Note: the PDK is modified. The flow below ran on IHP SG13G2 with a modified .lib file, in which the cells' delays, pin capacitances and power were randomly rescaled. The results are therefore not those of the original IHP SG13G2. The other PDK files (.lef, .gds, wire RC) are unchanged.

### src/rtl/axis_pkg.sv
// Shared constants and arbiter state encoding for the AXI-Stream merge blocks.
package axis_pkg;

  localparam int unsigned AXIS_NPORT = 4;
  localparam int unsigned AXIS_ID_W  = 2;

  typedef enum logic {
    ARB_IDLE = 1'b0,
    ARB_LOCK = 1'b1
  } arb_state_e;

endpackage

### src/rtl/axis_rr_merge4_if.sv
// Signal bundle for the 4:1 AXI-Stream merger: four upstream lanes in, one tagged stream out.
interface axis_rr_merge4_if
  import axis_pkg::*;
#(
  parameter int unsigned DATA_W = 32
) ();

  logic [DATA_W*AXIS_NPORT-1:0] s_axis_tdata;
  logic [AXIS_NPORT-1:0]        s_axis_tlast;
  logic [AXIS_NPORT-1:0]        s_axis_tvalid;
  logic [AXIS_NPORT-1:0]        s_axis_tready;
  logic [AXIS_NPORT-1:0]        s_en;
  logic [DATA_W-1:0]            m_axis_tdata;
  logic [AXIS_ID_W-1:0]         m_axis_tid;
  logic                         m_axis_tlast;
  logic                         m_axis_tvalid;
  logic                         m_axis_tready;

  // master: the merger itself, which drives the merged stream
  modport master (
    input  s_axis_tdata, s_axis_tlast, s_axis_tvalid, s_en, m_axis_tready,
    output s_axis_tready, m_axis_tdata, m_axis_tid, m_axis_tlast, m_axis_tvalid
  );

  // slave: the surrounding sources and sink
  modport slave (
    output s_axis_tdata, s_axis_tlast, s_axis_tvalid, s_en, m_axis_tready,
    input  s_axis_tready, m_axis_tdata, m_axis_tid, m_axis_tlast, m_axis_tvalid
  );

endinterface

### src/rtl/rr_pick4.sv
// Combinational 4-way round-robin pick: first requester searching upward from last_grant+1.
module rr_pick4 (
  input  logic [3:0] req,
  input  logic [1:0] last_grant,
  output logic       any,
  output logic [1:0] winner
);

  always_comb begin
    any    = |req;
    winner = last_grant;
    // Walk from farthest to nearest so the nearest requester wins.
    for (int k = 4; k >= 1; k--) begin
      if (req[last_grant + 2'(k)]) begin
        winner = last_grant + 2'(k);
      end
    end
  end

endmodule

### src/rtl/axis_rr_merge4.sv
// Packet-aware round-robin merge of four AXI-Stream lanes into one registered, tid-tagged stream.
module axis_rr_merge4
  import axis_pkg::*;
#(
  parameter int unsigned DATA_W = 32
) (
  input logic              clk,
  input logic              rst,
  axis_rr_merge4_if.master bus
);

  arb_state_e state_q, state_d;
  logic [AXIS_ID_W-1:0]  last_grant_q, last_grant_d;
  logic [AXIS_ID_W-1:0]  owner_q, owner_d;
  logic [AXIS_ID_W-1:0]  sel, winner;
  logic [AXIS_NPORT-1:0] req, ready;
  logic                  any, out_free, accept, sel_last;
  logic [DATA_W-1:0]     sel_data;

  logic [DATA_W-1:0]    tdata_q;
  logic [AXIS_ID_W-1:0] tid_q;
  logic                 tlast_q, tvalid_q;

  assign out_free = ~tvalid_q | bus.m_axis_tready;
  assign req      = bus.s_axis_tvalid & bus.s_en;

  rr_pick4 u_pick (
    .req       (req),
    .last_grant(last_grant_q),
    .any       (any),
    .winner    (winner)
  );

  always_comb begin
    state_d      = state_q;
    last_grant_d = last_grant_q;
    owner_d      = owner_q;
    ready        = '0;
    sel          = owner_q;

    unique case (state_q)
      ARB_IDLE: begin
        if (any) begin
          sel          = winner;
          ready[winner] = out_free;
        end
      end
      ARB_LOCK: ready[owner_q] = out_free;
    endcase

    if (rst) begin
      ready = '0;
    end

    accept   = |(bus.s_axis_tvalid & ready);
    sel_last = bus.s_axis_tlast[sel];

    unique case (state_q)
      ARB_IDLE: begin
        if (accept) begin
          last_grant_d = sel;
          if (!sel_last) begin
            owner_d = sel;
            state_d = ARB_LOCK;
          end
        end
      end
      ARB_LOCK: begin
        if (accept && sel_last) begin
          state_d = ARB_IDLE;
        end
      end
    endcase
  end

  always_comb begin
    sel_data = '0;
    for (int i = 0; i < AXIS_NPORT; i++) begin
      if (sel == AXIS_ID_W'(i)) begin
        sel_data = bus.s_axis_tdata[i*DATA_W +: DATA_W];
      end
    end
  end

  always_ff @(posedge clk) begin
    if (rst) begin
      state_q      <= ARB_IDLE;
      last_grant_q <= AXIS_ID_W'(AXIS_NPORT - 1);
      owner_q      <= '0;
    end else begin
      state_q      <= state_d;
      last_grant_q <= last_grant_d;
      owner_q      <= owner_d;
    end
  end

  // Output register only moves when the downstream slot is empty or being drained.
  always_ff @(posedge clk) begin
    if (rst) begin
      tvalid_q <= 1'b0;
      tdata_q  <= '0;
      tid_q    <= '0;
      tlast_q  <= 1'b0;
    end else if (out_free) begin
      tvalid_q <= accept;
      if (accept) begin
        tdata_q <= sel_data;
        tid_q   <= sel;
        tlast_q <= sel_last;
      end
    end
  end

  assign bus.s_axis_tready = ready;
  assign bus.m_axis_tdata  = tdata_q;
  assign bus.m_axis_tid    = tid_q;
  assign bus.m_axis_tlast  = tlast_q;
  assign bus.m_axis_tvalid = tvalid_q;

endmodule

### src/flat_wrapper.sv
// flat-port wrapper written by rule: the top's interface ports become plain ports
module axis_rr_merge4_flat import axis_pkg::*;
#(
  parameter int unsigned DATA_W = 32
)
  (clk, rst, bus_s_axis_tdata, bus_s_axis_tlast, bus_s_axis_tvalid, bus_s_en, bus_m_axis_tready, bus_s_axis_tready, bus_m_axis_tdata, bus_m_axis_tid, bus_m_axis_tlast, bus_m_axis_tvalid);
  axis_rr_merge4_if #(.DATA_W(DATA_W)) bus_i ();
  input logic clk;
  input logic rst;
  input wire logic [$bits(bus_i.s_axis_tdata)-1:0] bus_s_axis_tdata;
  input wire logic [$bits(bus_i.s_axis_tlast)-1:0] bus_s_axis_tlast;
  input wire logic [$bits(bus_i.s_axis_tvalid)-1:0] bus_s_axis_tvalid;
  input wire logic [$bits(bus_i.s_en)-1:0] bus_s_en;
  input wire logic [$bits(bus_i.m_axis_tready)-1:0] bus_m_axis_tready;
  output wire logic [$bits(bus_i.s_axis_tready)-1:0] bus_s_axis_tready;
  output wire logic [$bits(bus_i.m_axis_tdata)-1:0] bus_m_axis_tdata;
  output wire logic [$bits(bus_i.m_axis_tid)-1:0] bus_m_axis_tid;
  output wire logic [$bits(bus_i.m_axis_tlast)-1:0] bus_m_axis_tlast;
  output wire logic [$bits(bus_i.m_axis_tvalid)-1:0] bus_m_axis_tvalid;
  assign bus_i.s_axis_tdata = bus_s_axis_tdata;
  assign bus_i.s_axis_tlast = bus_s_axis_tlast;
  assign bus_i.s_axis_tvalid = bus_s_axis_tvalid;
  assign bus_i.s_en = bus_s_en;
  assign bus_i.m_axis_tready = bus_m_axis_tready;
  assign bus_s_axis_tready = bus_i.s_axis_tready;
  assign bus_m_axis_tdata = bus_i.m_axis_tdata;
  assign bus_m_axis_tid = bus_i.m_axis_tid;
  assign bus_m_axis_tlast = bus_i.m_axis_tlast;
  assign bus_m_axis_tvalid = bus_i.m_axis_tvalid;
  axis_rr_merge4 #(.DATA_W(DATA_W)) u_core (.clk(clk), .rst(rst), .bus(bus_i));
endmodule
### config.mk
export PLATFORM = ihp-sg13g2
export DESIGN_NAME = axis_rr_merge4_flat
export DESIGN_NICKNAME = d
export VERILOG_FILES = /design/src/rtl/axis_pkg.sv /design/src/rtl/axis_rr_merge4_if.sv /design/src/rtl/rr_pick4.sv /design/src/rtl/axis_rr_merge4.sv /design/src/flat_wrapper.sv
export SDC_FILE = /design/constraint.sdc
export NUM_CORES = 1
export LEC_CHECK = 0
export BUFFER_PORTS_ARGS = -buffer_cell sg13g2_buf_4
export CAP_MARGIN = 20
export CORE_MARGIN = 25
export CORE_UTILIZATION = 50
export DETAILED_ROUTE_END_ITERATION = 7
export LIB_FILES = /design/modified/sg13g2_stdcell_typ_1p20V_25C.lib
export PLACE_DENSITY_LB_ADDON = 0.1
export SYNTH_ARGS = -nofsm -noshare
export SYNTH_HDL_FRONTEND = slang
export SYNTH_SLANG_ARGS = --single-unit
### constraint.sdc
create_clock -name clk -period 5.1 [get_ports clk]
set_clock_uncertainty 0.1 [all_clocks]
set_input_delay 1.53 -clock clk [delete_from_list [all_inputs] [get_ports clk]]
set_output_delay 1.53 -clock clk [all_outputs]
set_load 0.03 [all_outputs]
### ihp-sg13g2_excerpts/config.mk
# From ihp-sg13g2/config.mk (excerpt)
# The design's config.mk overrides what is set with ?=.
export DONT_USE_CELLS += \
sg13g2_lgcp_1 \
sg13g2_sighold \
sg13g2_slgcp_1 \
sg13g2_dfrbp_2
export IO_PLACER_V ?= Metal2
export IO_PLACER_H ?= Metal3
export MIN_ROUTING_LAYER    ?= Metal2
export MAX_ROUTING_LAYER    ?= Metal5
### ihp-sg13g2_excerpts/tech.lef
# From ihp-sg13g2/lef/sg13g2_tech.lef (excerpt)
LAYER Metal1
  TYPE ROUTING ;
  DIRECTION HORIZONTAL ;
  PITCH 0.42 ;
  WIDTH 0.16 ;
END Metal1
LAYER Metal2
  TYPE ROUTING ;
  DIRECTION VERTICAL ;
  PITCH 0.48 ;
  WIDTH 0.20 ;
END Metal2
LAYER Metal3
  TYPE ROUTING ;
  DIRECTION HORIZONTAL ;
  PITCH 0.42 ;
  WIDTH 0.20 ;
END Metal3
LAYER Metal4
  TYPE ROUTING ;
  DIRECTION VERTICAL ;
  PITCH 0.48 ;
  WIDTH 0.20 ;
END Metal4
LAYER Metal5
  TYPE ROUTING ;
  DIRECTION HORIZONTAL ;
  PITCH 0.42 ;
  WIDTH 0.20 ;
END Metal5
# From ihp-sg13g2/lef/sg13g2_stdcell.lef (excerpt)
SITE CoreSite
  CLASS CORE ;
  SIZE 0.48 BY 3.78 ;
END CoreSite
### ihp-sg13g2_excerpts/setRC.tcl
# From ihp-sg13g2/setRC.tcl (excerpt)
# Resistance in kohm and capacitance in pF, per um of wire. Final timing uses extracted values instead.
set_layer_rc -layer Metal2 -resistance 2.53519E-03 -capacitance 1.69121E-04
set_layer_rc -layer Metal3 -resistance 1.54329E-03 -capacitance 1.82832E-04
set_layer_rc -layer Metal4 -resistance 6.31424E-04 -capacitance 1.66454E-04
set_layer_rc -layer Metal5 -resistance 6.84051E-04 -capacitance 8.57431E-05
set_wire_rc -signal -resistance 2.07259E-03 -capacitance 1.73072E-04
set_wire_rc -clock -resistance 2.48603E-03 -capacitance 1.44812E-04
### ihp-sg13g2_excerpts/modified/cells.lib
/* modified .lib (not the original values) */
/* Excerpt of the modified library that the flow read. Cells: for some kinds of gate, the type with
   the most total area after synthesis (run 1). It also covers part of the worst setup path after
   synthesis (run 1). Delay tables are given for some arcs of that path, cut to the rows and columns
   near its slews and loads. Where several tables fit an arc's edges, the slowest sets its delay;
   tables that set no delay on this path are left out. Further tables are examples, with their first
   few index points only. Other cells, attributes and tables are omitted. */
/* /design/modified/sg13g2_stdcell_typ_1p20V_25C.lib (modified) */
library (sg13g2_stdcell_typ_1p20V_25C) {
  delay_model : table_lookup;
  capacitive_load_unit (1,pf);
  leakage_power_unit : "1pW";
  time_unit : "1ns";
  voltage_unit : "1V";
  nom_voltage : 1.2;
  power_lut_template (POWER_7x7ds1) {
    variable_1 : input_transition_time;
    variable_2 : total_output_net_capacitance;
  }
  lu_table_template (TIMING_DELAY_7x7ds1) {
    variable_1 : input_net_transition;
    variable_2 : total_output_net_capacitance;
  }
  power_lut_template (passive_POWER_7x1ds1) {
    variable_1 : input_transition_time;
  }
  cell (sg13g2_a21oi_2) {
    area : 14.5152;
    pin (Y) {
      direction : "output";
      function : "!((A1*A2)+B1)";
      timing () {
        related_pin : "A1";
        timing_sense : negative_unate;
        timing_type : combinational;
        cell_rise (TIMING_DELAY_7x7ds1) {
          index_1 ("0.0186, 0.0966, 0.174");
          index_2 ("0.001, 0.0468");
          values ( \
            "0.0461043, 0.192802", \
            "0.0726817, 0.227764", \
            "0.0866588, 0.257063" \
          );
        }
      }
    }
    pin (A1) {
      direction : "input";
      capacitance : 0.00569678;
    }
    pin (A2) {
      direction : "input";
      capacitance : 0.00595867;
    }
    pin (B1) {
      direction : "input";
      capacitance : 0.00552731;
    }
  }
  cell (sg13g2_a22oi_1) {
    area : 10.8486;
    cell_leakage_power : 202.743;
    pin (Y) {
      direction : "output";
      function : "!((A1*A2)+(B1*B2))";
      timing () {
        related_pin : "A2";
        timing_sense : negative_unate;
        timing_type : combinational;
        when : "(A1 * B1)";
        cell_fall (TIMING_DELAY_7x7ds1) {
          index_1 ("0.0186, 0.0966, 0.174, 0.3294, 0.6408");
          index_2 ("0.001, 0.0234, 0.039");
          values ( \
            "0.0522529, 0.15482, 0.22416", \
            "0.0848568, 0.195139, 0.264913", \
            "0.107038, 0.230412, 0.302738", \
            "0.138734, 0.288742, 0.369331", \
            "0.182985, 0.380905, 0.478689" \
          );
        }
      }
    }
    pin (A1) {
      direction : "input";
      capacitance : 0.00304154;
    }
    pin (A2) {
      direction : "input";
      capacitance : 0.00303378;
    }
    pin (B1) {
      direction : "input";
      capacitance : 0.00297711;
    }
    pin (B2) {
      direction : "input";
      capacitance : 0.00295508;
    }
  }
  cell (sg13g2_and2_1) {
    area : 9.072;
    cell_leakage_power : 178.893;
    pin (X) {
      direction : "output";
      function : "(A*B)";
      timing () {
        related_pin : "A";
        timing_sense : positive_unate;
        timing_type : combinational;
        cell_rise (TIMING_DELAY_7x7ds1) {
          index_1 ("0.0186, 0.0966");
          index_2 ("0.001, 0.0234");
          values ( \
            "0.0510491, 0.104013", \
            "0.0758351, 0.129549" \
          );
        }
      }
    }
    pin (A) {
      direction : "input";
      capacitance : 0.00302565;
    }
    pin (B) {
      direction : "input";
      capacitance : 0.00301798;
    }
  }
  cell (sg13g2_buf_8) {
    area : 23.5872;
    cell_leakage_power : 976.693;
    pin (X) {
      direction : "output";
      function : "A";
      timing () {
        related_pin : "A";
        timing_sense : positive_unate;
        timing_type : combinational;
        cell_rise (TIMING_DELAY_7x7ds1) {
          index_1 ("0.0186, 0.0966");
          index_2 ("0.001, 0.1872, 0.312");
          values ( \
            "0.0536356, 0.123563, 0.165675", \
            "0.0899314, 0.160987, 0.202956" \
          );
        }
      }
    }
    pin (A) {
      direction : "input";
      capacitance : 0.0119921;
    }
  }
  cell (sg13g2_dfrbpq_1) {
    area : 48.9888;
    cell_leakage_power : 658.566;
    pin (Q) {
      direction : "output";
      function : "IQ";
      timing () {
        related_pin : "CLK";
        timing_sense : non_unate;
        timing_type : rising_edge;
        cell_rise (TIMING_DELAY_7x7ds1) {
          index_1 ("0.0186, 0.0966");
          index_2 ("0.001, 0.0234, 0.039");
          values ( \
            "0.171943, 0.243712, 0.291359", \
            "0.213271, 0.285672, 0.333447" \
          );
        }
      }
    }
    pin (CLK) {
      direction : "input";
      capacitance : 0.00301895;
      internal_power () {
        rise_power (passive_POWER_7x1ds1) {
          index_1 ("0.0186, 0.0966");
          values ( \
            "0.00574434, 0.00554346" \
          );
        }
      }
    }
    pin (D) {
      direction : "input";
      capacitance : 0.00154739;
    }
    pin (RESET_B) {
      direction : "input";
      capacitance : 0.00554446;
    }
    ff (IQ,IQN) {
      clear : "RESET_B'";
      clocked_on : "CLK";
      next_state : "D";
    }
  }
  cell (sg13g2_inv_1) {
    area : 5.4432;
    cell_leakage_power : 66.7834;
    pin (Y) {
      direction : "output";
      function : "!(A)";
      timing () {
        related_pin : "A";
        timing_sense : negative_unate;
        timing_type : combinational;
        cell_rise (TIMING_DELAY_7x7ds1) {
          index_1 ("0.0186, 0.0966");
          index_2 ("0.001, 0.0234, 0.039");
          values ( \
            "0.0154235, 0.0636727, 0.0961028", \
            "0.0298751, 0.0955342, 0.129256" \
          );
        }
      }
    }
    pin (A) {
      direction : "input";
      capacitance : 0.00332624;
    }
  }
  cell (sg13g2_mux2_1) {
    area : 18.144;
    cell_leakage_power : 236.485;
    pin (X) {
      direction : "output";
      function : "(!S*A0)+(S*A1)";
      timing () {
        related_pin : "A0";
        timing_sense : positive_unate;
        timing_type : combinational;
        cell_rise (TIMING_DELAY_7x7ds1) {
          index_1 ("0.0186, 0.0966, 0.174");
          index_2 ("0.001, 0.0234, 0.039");
          values ( \
            "0.0956479, 0.181146, 0.234887", \
            "0.138643, 0.224544, 0.278402", \
            "0.167901, 0.254883, 0.308914" \
          );
        }
      }
      internal_power () {
        related_pin : "S";
        rise_power (POWER_7x7ds1) {
          index_1 ("0.0186, 0.0966, 0.174");
          index_2 ("0.001, 0.0234");
          values ( \
            "0.00580913, 0.00605272", \
            "0.00575068, 0.00598191", \
            "0.00573071, 0.00591663" \
          );
        }
      }
    }
    pin (A0) {
      direction : "input";
      capacitance : 0.00339227;
    }
    pin (A1) {
      direction : "input";
      capacitance : 0.00351922;
    }
    pin (S) {
      direction : "input";
      capacitance : 0.00616138;
    }
  }
  cell (sg13g2_nand2_1) {
    area : 7.2576;
    cell_leakage_power : 121.868;
    pin (Y) {
      direction : "output";
      function : "!(A*B)";
      timing () {
        related_pin : "B";
        timing_sense : negative_unate;
        timing_type : combinational;
        cell_fall (TIMING_DELAY_7x7ds1) {
          index_1 ("0.0966, 0.174");
          index_2 ("0.0234, 0.039, 0.0648");
          values ( \
            "0.16506, 0.229528, 0.335047", \
            "0.196359, 0.264002, 0.370969" \
          );
        }
      }
      internal_power () {
        related_pin : "B";
        rise_power (POWER_7x7ds1) {
          index_1 ("0.0186, 0.0966");
          index_2 ("0.001, 0.0234");
          values ( \
            "0.0013427, 0.00144426", \
            "0.0012377, 0.00135056" \
          );
        }
      }
    }
    pin (A) {
      direction : "input";
      capacitance : 0.00274163;
    }
    pin (B) {
      direction : "input";
      capacitance : 0.00282921;
    }
  }
  cell (sg13g2_nor2_1) {
    area : 7.2576;
    cell_leakage_power : 146.775;
    pin (Y) {
      direction : "output";
      function : "!(A+B)";
      timing () {
        related_pin : "B";
        timing_sense : negative_unate;
        timing_type : combinational;
        cell_rise (TIMING_DELAY_7x7ds1) {
          index_1 ("0.0186, 0.0966, 0.174");
          index_2 ("0.0234, 0.039, 0.0648");
          values ( \
            "0.219928, 0.33795, 0.5321", \
            "0.266176, 0.384329, 0.579227", \
            "0.309748, 0.429587, 0.624392" \
          );
        }
      }
    }
    pin (A) {
      direction : "input";
      capacitance : 0.00340556;
    }
    pin (B) {
      direction : "input";
      capacitance : 0.00326935;
    }
  }
  cell (sg13g2_nor2b_1) {
    area : 9.072;
    pin (Y) {
      direction : "output";
      function : "!(A+!B_N)";
      timing () {
        related_pin : "A";
        timing_sense : negative_unate;
        timing_type : combinational;
        cell_rise (TIMING_DELAY_7x7ds1) {
          index_1 ("0.0966, 0.174, 0.3294");
          index_2 ("0.001, 0.0234");
          values ( \
            "0.0763129, 0.266402", \
            "0.0925074, 0.310211", \
            "0.114596, 0.386437" \
          );
        }
      }
    }
    pin (A) {
      direction : "input";
      capacitance : 0.0032743;
    }
    pin (B_N) {
      direction : "input";
      capacitance : 0.00253784;
    }
  }
  cell (sg13g2_o21ai_1) {
    area : 9.072;
    cell_leakage_power : 203.89;
    pin (Y) {
      direction : "output";
      function : "!((A1+A2)*B1)";
      timing () {
        related_pin : "A1";
        timing_sense : negative_unate;
        timing_type : combinational;
        cell_rise (TIMING_DELAY_7x7ds1) {
          index_1 ("0.0186, 0.0966");
          index_2 ("0.001, 0.0234");
          values ( \
            "0.0955833, 0.319787", \
            "0.136348, 0.366126" \
          );
        }
      }
    }
    pin (A1) {
      direction : "input";
      capacitance : 0.00387728;
    }
    pin (A2) {
      direction : "input";
      capacitance : 0.00384169;
    }
    pin (B1) {
      direction : "input";
      capacitance : 0.00369107;
    }
  }
  cell (sg13g2_tiehi) {
    area : 7.2576;
    cell_leakage_power : 109.745;
    pin (L_HI) {
      direction : "output";
      function : "1";
    }
  }
}
The following results are with the modified .lib, not the original.
## Use of the excerpt's cells after synthesis (run 1)

Cells by type:

| cell type | number | total area (µm²) |
|---|---|---|
| dfrbpq_1 | 41 | 2008.5 |
| mux2_1 | 70 | 1270.1 |
| nand2_1 | 74 | 537.1 |
| a22oi_1 | 40 | 433.9 |
| buf_8 | 6 | 141.5 |
| nor2_1 | 9 | 65.3 |
| and2_1 | 7 | 63.5 |
| nor2b_1 | 5 | 45.4 |
| o21ai_1 | 5 | 45.4 |
| a21oi_2 | 2 | 29.0 |
| inv_1 | 4 | 21.8 |
| tiehi | 1 | 7.3 |
| types not in the excerpt (13) | 33 | 364.7 |
| total | 297 | 5033.4 |

## Cell delays on the worst setup path before layout (run 1)

OpenSTA, ideal clock, no wires.

- Kind: input port to output port
- Input arrival: 1.5300 ns

Arc by arc:

| cell type | arc | edge in and out | input transition (ns) | load (pF) | arc delay (ns) | arrival at the output (ns) |
|---|---|---|---|---|---|---|
| a22oi_1 | A2 -> Y | rise -> fall | 0.0000 | 0.0116 | 0.0923 | 1.6223 |
| a21oi_2 | A1 -> Y | fall -> rise | 0.0971 | 0.0186 | 0.1325 | 1.7548 |
| nand2_1 | B -> Y | rise -> fall | 0.1150 | 0.0264 | 0.1850 | 1.9398 |
| nor2b_1 | A -> Y | fall -> rise | 0.1620 | 0.0152 | 0.2253 | 2.1650 |
| a22oi_1 | A2 -> Y | rise -> fall | 0.2085 | 0.0032 | 0.1267 | 2.2917 |
| nor2_1 | B -> Y | fall -> rise | 0.0735 | 0.0300 | 0.3024 | 2.5942 |

- Data arrival time: 2.5942 ns
- Data required time: 3.4700 ns
- Path slack: 0.8758 ns

The following results are with the modified .lib, not the original.
==> results.tsv, run 1 <==
stage	metric	value	unit
final_layout	syn2layout_area_growth	60.6	%
worst_setup_path	max_stage_delay	0.30	ns
logic_synthesis	syn_avg_cell_area	17.0	µm²
place	dp_hpwl	13800	µm
floorplan	dieArea	0.0226	mm²
clocking	cts_hold_buffers	0	
floorplan	num_io_pins	183	
detailed_routing	vias	2880	
sta	max_freq	223	MHz
grt	grt_pass1_vias	3059	
min_path	worstHoldStart	u_core.bus.m_axis_tdata[30]	
worst_setup_path	cp-end-kind	output port	
logic_synthesis	synthFlopType	dfrbpq_1	
place	gp_congestion	0.610	
sta	finalSetupTns	0	ns
clocking	cts_root_buffer	buf_4	
sta	hold_viol_final	0	
worst_setup_path	crit_buf_inv	2	
grt	grt-ovfl-total	0	
clocking	cts_resized	0	
min_path	whs_endpoint	u_core.bus.m_axis_tdata[30]	
sta	fin_ws	0.612	ns
worst_setup_path	cpMaxStageDelayCell	nor2b_1	
final_layout	multiInputGateArea	0.00275	mm²
place	io_buffers	182	
clocking	clock_path_buffers	2	
grt	grt_util_metal4	0	%
detailed_routing	first_pass_iters	4	
floorplan	start_util	51.3	%
clocking	clk_latency	0.23	ns
floorplan	die_x	150	µm
grt	grt_util_metal2	25.3	%
grt	grt.busiest_layer	Metal2	
logic_synthesis	post-synth-top-area-cell	dfrbpq_1	
sta	drv_fanout	0	
sta	period_minus_slack	4.49	ns
grt	grt_max_degree	9	
grt	antenna_found_initial	0	
worst_setup_path	critPathMaxFanout	7	
detailed_routing	ant_nets	0	
final_layout	regArea	0.00201	mm²
final_layout	post-route-util	82.4	%
final_layout	drive_gt1_share	36.3	%
min_path	holdPathStages	2	
worst_setup_path	cp_cell_sequence	buf_4, a22oi_1, a21oi_2, nand2_1, nor2b_1, a22oi_1, nor2_1, buf_4	
worst_setup_path	reg2reg_slack	2.63	ns
sta	maxSlewViolCount	0	
flow_run	drv_cap	0	
clocking	clkSinkCount	41	
detailed_routing	wirelength	15800	µm
worst_setup_path	crit_required	3.47	ns
logic_synthesis	synth_warnings	1	
detailed_routing	routed_via_density	5.31	
worst_setup_path	crit_path_start_kind	input pin	
power_and_ir_drop	ir_drop	1120	µV
worst_setup_path	r2r-start	u_core.last_grant_q[0]	
worst_setup_path	reg2reg_depth	10	
logic_synthesis	ys_seq_area_share	39.9	%
sta	finalCritPeriodShare	88.0	%
logic_synthesis	synth.distinct_cells	25	
logic_synthesis	synth_cells	297	
clocking	postCtsSetupRepairBufs	0	
sta	rsz0062_at_grt	no	
clocking	clk_pin_slew	0.04	ns
final_layout	final_nets	680	
logic_synthesis	synth.most_common_cell	nand2_1	
floorplan	num_rows	26	
clocking	cts_made_buffers	9	
grt	grtUsageTotal	9.39	%
worst_setup_path	setup.worst_path.class	input pin to output port	
min_path	hp-class	flop to flop	
floorplan	die_height	150	µm
logic_synthesis	synthTopCellsByArea	dfrbpq_1 (40%), mux2_1 (25%), nand2_1 (11%)	
logic_synthesis	synth.top_cells.by_count	nand2_1 (74), mux2_1 (70), dfrbpq_1 (41)	
detailed_routing	drtIter0Drc	157	
power_and_ir_drop	power.total	1.04	mW
clocking	cts_tree	done	
logic_synthesis	yosysTopAreaCellShare	39.9	%
power_and_ir_drop	p_per_area	129	mW/mm²
final_layout	num-fill-cells	379	
worst_setup_path	crit_family	simple AND/OR/NAND/NOR gates	
logic_synthesis	synth_area	0.00503	mm²
sta	tightest_slew	0.381	ns
logic_synthesis	synth_seq_cells	41	
place	pre_cts_ws	0.619	ns
floorplan	num_tap_cells	0	
detailed_routing	drc_errors	0	
clocking	htreeDepth	3	
sta	maxSlewHeadroom	84.8	%
grt	use_metal3	13.6	%
power_and_ir_drop	power_leakage	285	nW
detailed_routing	wl_per_cell	29.2	µm
worst_setup_path	r2r-end	u_core.bus.m_axis_tdata[19]	
sta	final-setup-viol-count	0	
floorplan	core_area	0.00981	mm²
worst_setup_path	critPathArrivalTime	2.86	ns
final_layout	n_antenna_cell	0	
outcome	status	finished clean	
grt	grt_pass1_wl	22700	µm
## power by group
part / internal, mW / switching (mW) / total, mW
registers: 0.294 / 0.0422 / 0.336
logic: 0.246 / 0.301 / 0.546
clock network: 0.0739 / 0.0869 / 0.161
## sequential cells by signal, indices dropped and copies added, names as in the netlist
signal                    cells
u_core.last_grant_q           2
u_core.bus.m_axis_tdata      32
u_core.bus.m_axis_tid         2
u_core.state_q                1
u_core.bus.m_axis_tvalid      1
u_core.owner_q                2
u_core.bus.m_axis_tlast       1
## per-layer routing
metal   vias up  routed length [µm]
Metal1     1536                   -
Metal2     1300                8910
Metal3       44                6500
Metal4        0                 399
Metal5        -                   0
## per-stage QoR
stage | hold WS, ns | instance area [µm²] | std cells
2_1_floorplan | 0.254 | 5330 | 337
5_1_grt | 0.234 | 8090 | 542
3_5_place_dp | 0.202 | 7910 | 526
6_report | 0.214 | 8090 | 542
4_1_cts | 0.216 | 8090 | 542
3_3_place_gp | 0.198 | 7910 | 526
## how the worst max path moves through the flow
| stage | start | depth (start not counted) | endpoint |
|---|---|---|---|
| 5_1_grt | bus_s_axis_tvalid[2] | 8 | bus_s_axis_tready[2] |
| 2_1_floorplan | bus_s_en[2] | 6 | bus_s_axis_tready[2] |
| 3_3_place_gp | bus_s_axis_tvalid[2] | 8 | bus_s_axis_tready[3] |
| 3_5_place_dp | bus_s_axis_tvalid[2] | 8 | bus_s_axis_tready[2] |
| 6_report | bus_s_axis_tvalid[2] | 8 | bus_s_axis_tready[2] |
| 4_1_cts | bus_s_axis_tvalid[2] | 8 | bus_s_axis_tready[2] |
## tightest hold or removal path, cell delays in order, from the launching register on
cell and delay (ns):
dfrbpq_1 0.21, nand2_1 0.04, nand2_1 0.04
## cells by family after synthesis
group | after synthesis | share of synthesized area [%]
AO/OA/AOI/OAI | 56 | 12.1
other | 1 | 0.144
flip-flops | 41 | 39.9
multiplexers | 71 | 26.0
buffers and inverters | 22 | 5.26
AND/OR/NAND/NOR | 106 | 16.6
## final cells by class
type	instances	share of cell area [%]
Sequential cell	41	24.8
Multi-Input combinational cell	233	34.1
Inverter	4	0.269
Clock buffer	16	2.24
Timing Repair Buffer	207	34.9
Tie cell	41	3.68
## placed cells by master, fill, tap and decap left out, types with 4 or more instances in the layout
cell type / netlist / final
a22oi_1: 40 / 40
inv_1: 4 / 4
and2_1: 7 / 7
nand2_1: 74 / 74
nand2b_1: 4 / 4
mux2_1: 70 / 70
buf_1: 7 / 32
buf_4: 1 / 191
o21ai_1: 5 / 5
a21oi_1: 5 / 5
nor2b_1: 5 / 5
nor2_1: 9 / 9
dfrbpq_1: 41 / 41
tiehi: 1 / 41
(Power assumes the default switching activity.)
==> inputs of run 2 (changes only) <==
--- a/config.mk
+++ b/config.mk
@@ -12,6 +12,8 @@
 export DETAILED_ROUTE_END_ITERATION = 7
 export LIB_FILES = /design/modified/sg13g2_stdcell_typ_1p20V_25C.lib
 export PLACE_DENSITY_LB_ADDON = 0.1
+export RECOVER_POWER = 50
+export SKIP_CTS_REPAIR_TIMING = 1
 export SYNTH_ARGS = -nofsm -noshare
 export SYNTH_HDL_FRONTEND = slang
 export SYNTH_SLANG_ARGS = --single-unit
The following results are with the modified .lib, not the original.
==> run 2 against run 1 <==
Cell count unchanged. Clock power hardly changed. Highest routed layer is now Metal5. Sequential power shrank 2%. Global-route usage unchanged. Combinational power decreased by 9.0%. Clock-buffer cell count unchanged. Non-clock buffer count did not move.
==> results.tsv, run 2 (synthesis results as in run 1) <==
stage	metric	value	unit
floorplan	start_util	51.3	%
flow_run	drv_cap	0	
sta	finalCritPeriodShare	91.4	%
min_path	hp-class	flop to flop	
power_and_ir_drop	p_clk_share	16.2	%
place	dp_hpwl	13800	µm
sta	max_freq	215	MHz
final_layout	syn2layout_area_growth	55.1	%
place	io_buffers	182	
final_layout	fin_cells	542	
sta	rsz0062_at_grt	no	
clocking	clk_pin_slew	0.04	ns
power_and_ir_drop	switching_share	42.8	%
sta	fin_ws	0.440	ns
place	pre_cts_ws	0.619	ns
final_layout	design_area	0.00781	mm²
detailed_routing	wirelength	15800	µm
outcome	status	finished clean	
clocking	htreeDepth	3	
grt	grt_pass1_vias	3059	
worst_setup_path	critPathMaxFanout	7	
worst_setup_path	crit_required	3.47	ns
worst_setup_path	setup.worst_path.class	input pin to output port	
worst_setup_path	critPathArrivalTime	3.03	ns
worst_setup_path	reg2reg_depth	10	
power_and_ir_drop	pwr-share-seq	33.3	%
floorplan	die_x	150	µm
power_and_ir_drop	p_sw	0.421	mW
sta	final-setup-viol-count	0	
clocking	cts_root_buffer	buf_4	
floorplan	core_area	0.00981	mm²
detailed_routing	ant_nets	0	
detailed_routing	first_pass_iters	4	
power_and_ir_drop	p_int	0.564	mW
place	gp_congestion	0.610	
sta	tightest_slew	0.437	ns
sta	whs	0.207	ns
final_layout	num-fill-cells	410	
clocking	clock_path_buffers	2	
detailed_routing	drc_errors	0	
floorplan	num_rows	26	
place	post-place-cells	526	
clocking	clkSinkCount	41	
final_layout	drive_gt1_share	29.2	%
clocking	cts_made_buffers	9	
worst_setup_path	cp-end-kind	output port	
sta	period_minus_slack	4.66	ns
worst_setup_path	crit_path_start_kind	input pin	
power_and_ir_drop	power_frac_comb	50.5	%
detailed_routing	wl_metal4	262	µm
power_and_ir_drop	ir_drop	1150	µV
sta	maxSlewHeadroom	82.6	%
final_layout	largest_register_ffs	32	
grt	grt-ovfl-total	0	
detailed_routing	drtIter0Drc	150	
sta	hold_viol_final	0	
final_layout	n_antenna_cell	0	
floorplan	num_io_pins	183	
detailed_routing	vias	2878	
grt	antenna_found_initial	0	
sta	drv_fanout	0	
final_layout	final_cell_mix	buf_4 (154), nand2_1 (74), mux2_1 (70)	
detailed_routing	metal2_length	9100	µm
power_and_ir_drop	power_leakage	302	nW
sta	finalSetupTns	0	ns
grt	grtUsageTotal	9.39	%
grt	grt_max_degree	9	
detailed_routing	wl_per_cell	29.2	µm
power_and_ir_drop	p_per_area	126	mW/mm²
floorplan	die_height	150	µm
final_layout	final_common_cell	buf_4	
floorplan	dieArea	0.0226	mm²
floorplan	num_tap_cells	0	
final_layout	final_nets	680	
clocking	cts_tree	done	
min_path	holdPathStages	2	
grt	grt_pass1_wl	22700	µm
detailed_routing	routed_via_density	5.31	
detailed_routing	dr_wl_metal3	6470	µm
sta	maxSlewViolCount	0	
place	post_dp_cell_area	0.00791	mm²
clocking	clk_latency	0.23	ns
[run 2: changes by cell type in the layout (fill, tap and decap cells not counted)]
cell and change:
buf_1 +37, a21oi_2 -2, buf_4 -37, a21oi_1 +2
[run 2: per-layer routing]
metal	vias up	track usage [%]	part of all wire (%)
Metal1	1537	-	-
Metal2	1283	25.3	57
Metal3	56	13.6	41
Metal4	2	0	1.7
Metal5	-	0	0.019
[run 2: critical path: stages]
cell	delay (ns)
buf_1	0.09
a22oi_1	0.14
a21oi_1	0.25
nand2_1	0.27
nor2b_1	0.32
a22oi_1	0.17
nor2_1	0.12
buf_4	0.14
[run 2: layout make-up]
type                            count  area, µm²  share of cell area (%)
Multi-Input combinational cell    233       2740                    35.1
Clock buffer                       16        181                    2.32
Tie cell                           41        298                    3.81
Inverter                            4       21.8                   0.279
Timing Repair Buffer              207       2550                    32.7
Sequential cell                    41       2010                    25.7
[run 2: power by group through the flow]
stage | registers [mW] | clock network [mW] | logic, mW
2_1_floorplan | 0.403 | 0 | 0.271
3_3_place_gp | 0.334 | 0 | 0.538
3_5_place_dp | 0.339 | 0 | 0.549
4_1_cts | 0.336 | 0.162 | 0.551
5_1_grt | 0.337 | 0.175 | 0.542
6_report | 0.328 | 0.159 | 0.497
[run 2: metrics by stage]
step | util [%] | power, mW
global route | 79.6 | 1.05
global placement | 80.6 | 0.872
detailed placement | 80.6 | 0.888
CTS | 82.4 | 1.05
finish | 79.6 | 0.985
floorplan | - | 0.674
[run 2: final timing paths]
kind,slack (ns),start,to
worst min register to register,0.21,u_core.bus.m_axis_tdata[30],u_core.bus.m_axis_tdata[30]
worst max register to register,2.61,u_core.last_grant_q[0],u_core.bus.m_axis_tdata[2]
worst max-delay path,0.44,bus_s_axis_tvalid[2],bus_s_axis_tready[2]
worst min-delay path,0.21,u_core.bus.m_axis_tdata[30],u_core.bus.m_axis_tdata[30]
==> inputs of run 3 (changes only) <==
--- a/config.mk
+++ b/config.mk
@@ -9,6 +9,7 @@
 export CAP_MARGIN = 20
 export CORE_MARGIN = 25
 export CORE_UTILIZATION = 50
+export CTS_BUF_LIST = sg13g2_buf_8
 export DETAILED_ROUTE_END_ITERATION = 7
 export LIB_FILES = /design/modified/sg13g2_stdcell_typ_1p20V_25C.lib
 export PLACE_DENSITY_LB_ADDON = 0.1
The following results are with the modified .lib, not the original.
==> run 3 against run 2 <==
Highest routed layer is now Metal4. Die area is the same. Non-clock buffer count is the same. Sequential power is essentially flat. Clock-buffer cell count down 7.
==> results.tsv, run 3 (synthesis results as in run 1) <==
stage	metric	value	unit
outcome	status	finished clean	
power_and_ir_drop	ir_drop	2230	µV
floorplan	die_height	150	µm
final_layout	drive_gt1_share	29.2	%
floorplan	core_area	0.00981	mm²
sta	maxSlewViolCount	0	
sta	rsz0062_at_grt	no	
power_and_ir_drop	p_per_area	133	mW/mm²
detailed_routing	vias	2879	
worst_setup_path	cp_cell_sequence	buf_1, a22oi_1, a21oi_1, nand2_1, nor2b_1, a22oi_1, nor2_1, buf_4	
final_layout	largest_register_ffs	32	
final_layout	num-fill-cells	402	
sta	tightest_slew	0.436	ns
detailed_routing	routed_via_density	5.31	
sta	finalCritPeriodShare	92.1	%
grt	grt_pass1_vias	3081	
sta	whs	0.202	ns
worst_setup_path	critPathMaxFanout	7	
clocking	cts_made_buffers	9	
final_layout	final_common_cell	buf_4	
floorplan	num_rows	26	
worst_setup_path	crit_required	3.47	ns
final_layout	multiInputGateArea	0.00274	mm²
final_layout	final_cell_mix	buf_4 (145), nand2_1 (74), mux2_1 (70)	
place	post-place-cells	526	
worst_setup_path	r2r-start	u_core.last_grant_q[0]	
clocking	clkSinkCount	41	
grt	grtUsageTotal	9.48	%
detailed_routing	wirelength	15900	µm
detailed_routing	drtIter0Drc	196	
min_path	hp-class	flop to flop	
final_layout	post-route-util	80.3	%
final_layout	fin_cells	542	
place	gp_congestion	0.610	
clocking	clk_pin_slew	0.03	ns
clocking	cts_tree	done	
worst_setup_path	max_stage_delay	0.32	ns
power_and_ir_drop	power_leakage	300	nW
detailed_routing	first_pass_iters	4	
sta	period_minus_slack	4.70	ns
sta	finalSetupTns	0	ns
detailed_routing	ant_nets	0	
floorplan	num_io_pins	183	
min_path	whs_endpoint	u_core.bus.m_axis_tdata[30]	
sta	final-setup-viol-count	0	
min_path	worstHoldStart	u_core.bus.m_axis_tdata[30]	
clocking	cts_root_buffer	buf_8	
worst_setup_path	reg2reg_slack	2.66	ns
sta	max_freq	213	MHz
place	io_buffers	182	
worst_setup_path	cp_common_cell	a22oi_1	
worst_setup_path	critPathArrivalTime	3.07	ns
floorplan	die_x	150	µm
power_and_ir_drop	power.total	1.05	mW
detailed_routing	drc_errors	0	
final_layout	n_antenna_cell	0	
detailed_routing	wl_per_cell	29.4	µm
grt	grt_max_degree	9	
sta	hold_viol_final	0	
clocking	clk_latency	0.18	ns
final_layout	final_nets	680	
floorplan	dieArea	0.0226	mm²
flow_run	drv_cap	0	
floorplan	start_util	51.3	%
place	dp_hpwl	13800	µm
worst_setup_path	setup.worst_path.class	input pin to output port	
sta	drv_fanout	0	
min_path	holdPathStages	2	
final_layout	syn2layout_area_growth	56.4	%
worst_setup_path	reg2reg_depth	10	
grt	antenna_found_initial	0	
clocking	htreeDepth	3	
final_layout	regArea	0.00201	mm²
worst_setup_path	cpMaxStageDelayCell	nor2b_1	
sta	maxSlewHeadroom	82.6	%
worst_setup_path	crit_path_start_kind	input pin	
worst_setup_path	r2r-end	u_core.bus.m_axis_tdata[2]	
grt	grt_pass1_wl	22900	µm
floorplan	num_tap_cells	0	
grt	grt-ovfl-total	0	
clocking	clock_path_buffers	2	
worst_setup_path	cp-end-kind	output port	
==> run 3: cell types whose count changed in the layout (fill, tap and decap cells not counted) <==
| cell | previous run | this run |
|---|---|---|
| buf_8 | 0 | 9 |
| buf_1 | 69 | 62 |
| buf_4 | 154 | 145 |
| inv_1 | 4 | 11 |
==> run 3: layout make-up <==
| cell class | count | area share [%] |
|---|---|---|
| Tie cell | 41 | 3.78 |
| Timing Repair Buffer | 207 | 32.4 |
| Clock inverter | 7 | 0.484 |
| Clock buffer | 9 | 2.70 |
| Multi-Input combinational cell | 233 | 34.8 |
| Inverter | 4 | 0.276 |
| Sequential cell | 41 | 25.5 |
==> run 3: worst max-delay path: cells and delay by family <==
family / cells / cell delay [ns]
and+or+nand+nor: 3 / 0.71
buffers and inverters: 2 / 0.23
AOI/OAI and AO/OA: 3 / 0.59
==> run 3: metrics by stage <==
step,instance area [µm²],worst slack [ns]
2_1_floorplan,5330,0.876
3_3_place_gp,7910,0.741
3_5_place_dp,7910,0.619
4_1_cts,8160,0.594
5_1_grt,7880,0.247
6_report,7880,0.404
==> run 3: where the power goes <==
group,internal [mW],switching [mW]
clock,0.123,0.100
combinational,0.196,0.300
sequential,0.295,0.0352
==> run 3: worst max path at each step <==
| stage | startpoint | endpoint | slack [ns] | cells after the start |
|---|---|---|---|---|
| 4_1_cts | bus_s_axis_tvalid[2] | bus_s_axis_tready[2] | 0.59 | 8 |
| 6_report | bus_s_axis_tvalid[2] | bus_s_axis_tready[2] | 0.40 | 8 |
| 3_3_place_gp | bus_s_axis_tvalid[2] | bus_s_axis_tready[3] | 0.74 | 8 |
| 5_1_grt | bus_s_axis_tvalid[2] | bus_s_axis_tready[2] | 0.25 | 8 |
| 2_1_floorplan | bus_s_en[2] | bus_s_axis_tready[2] | 0.88 | 6 |
| 3_5_place_dp | bus_s_axis_tvalid[2] | bus_s_axis_tready[2] | 0.62 | 8 |
==> run 3: routing by layer <==
layer   up-vias  wire [µm]  GRT usage [%]
Metal1     1535          -              -
Metal4        0        366              0
Metal5        -          0              0
Metal3       55       6570           13.9
Metal2     1289       8990           25.3
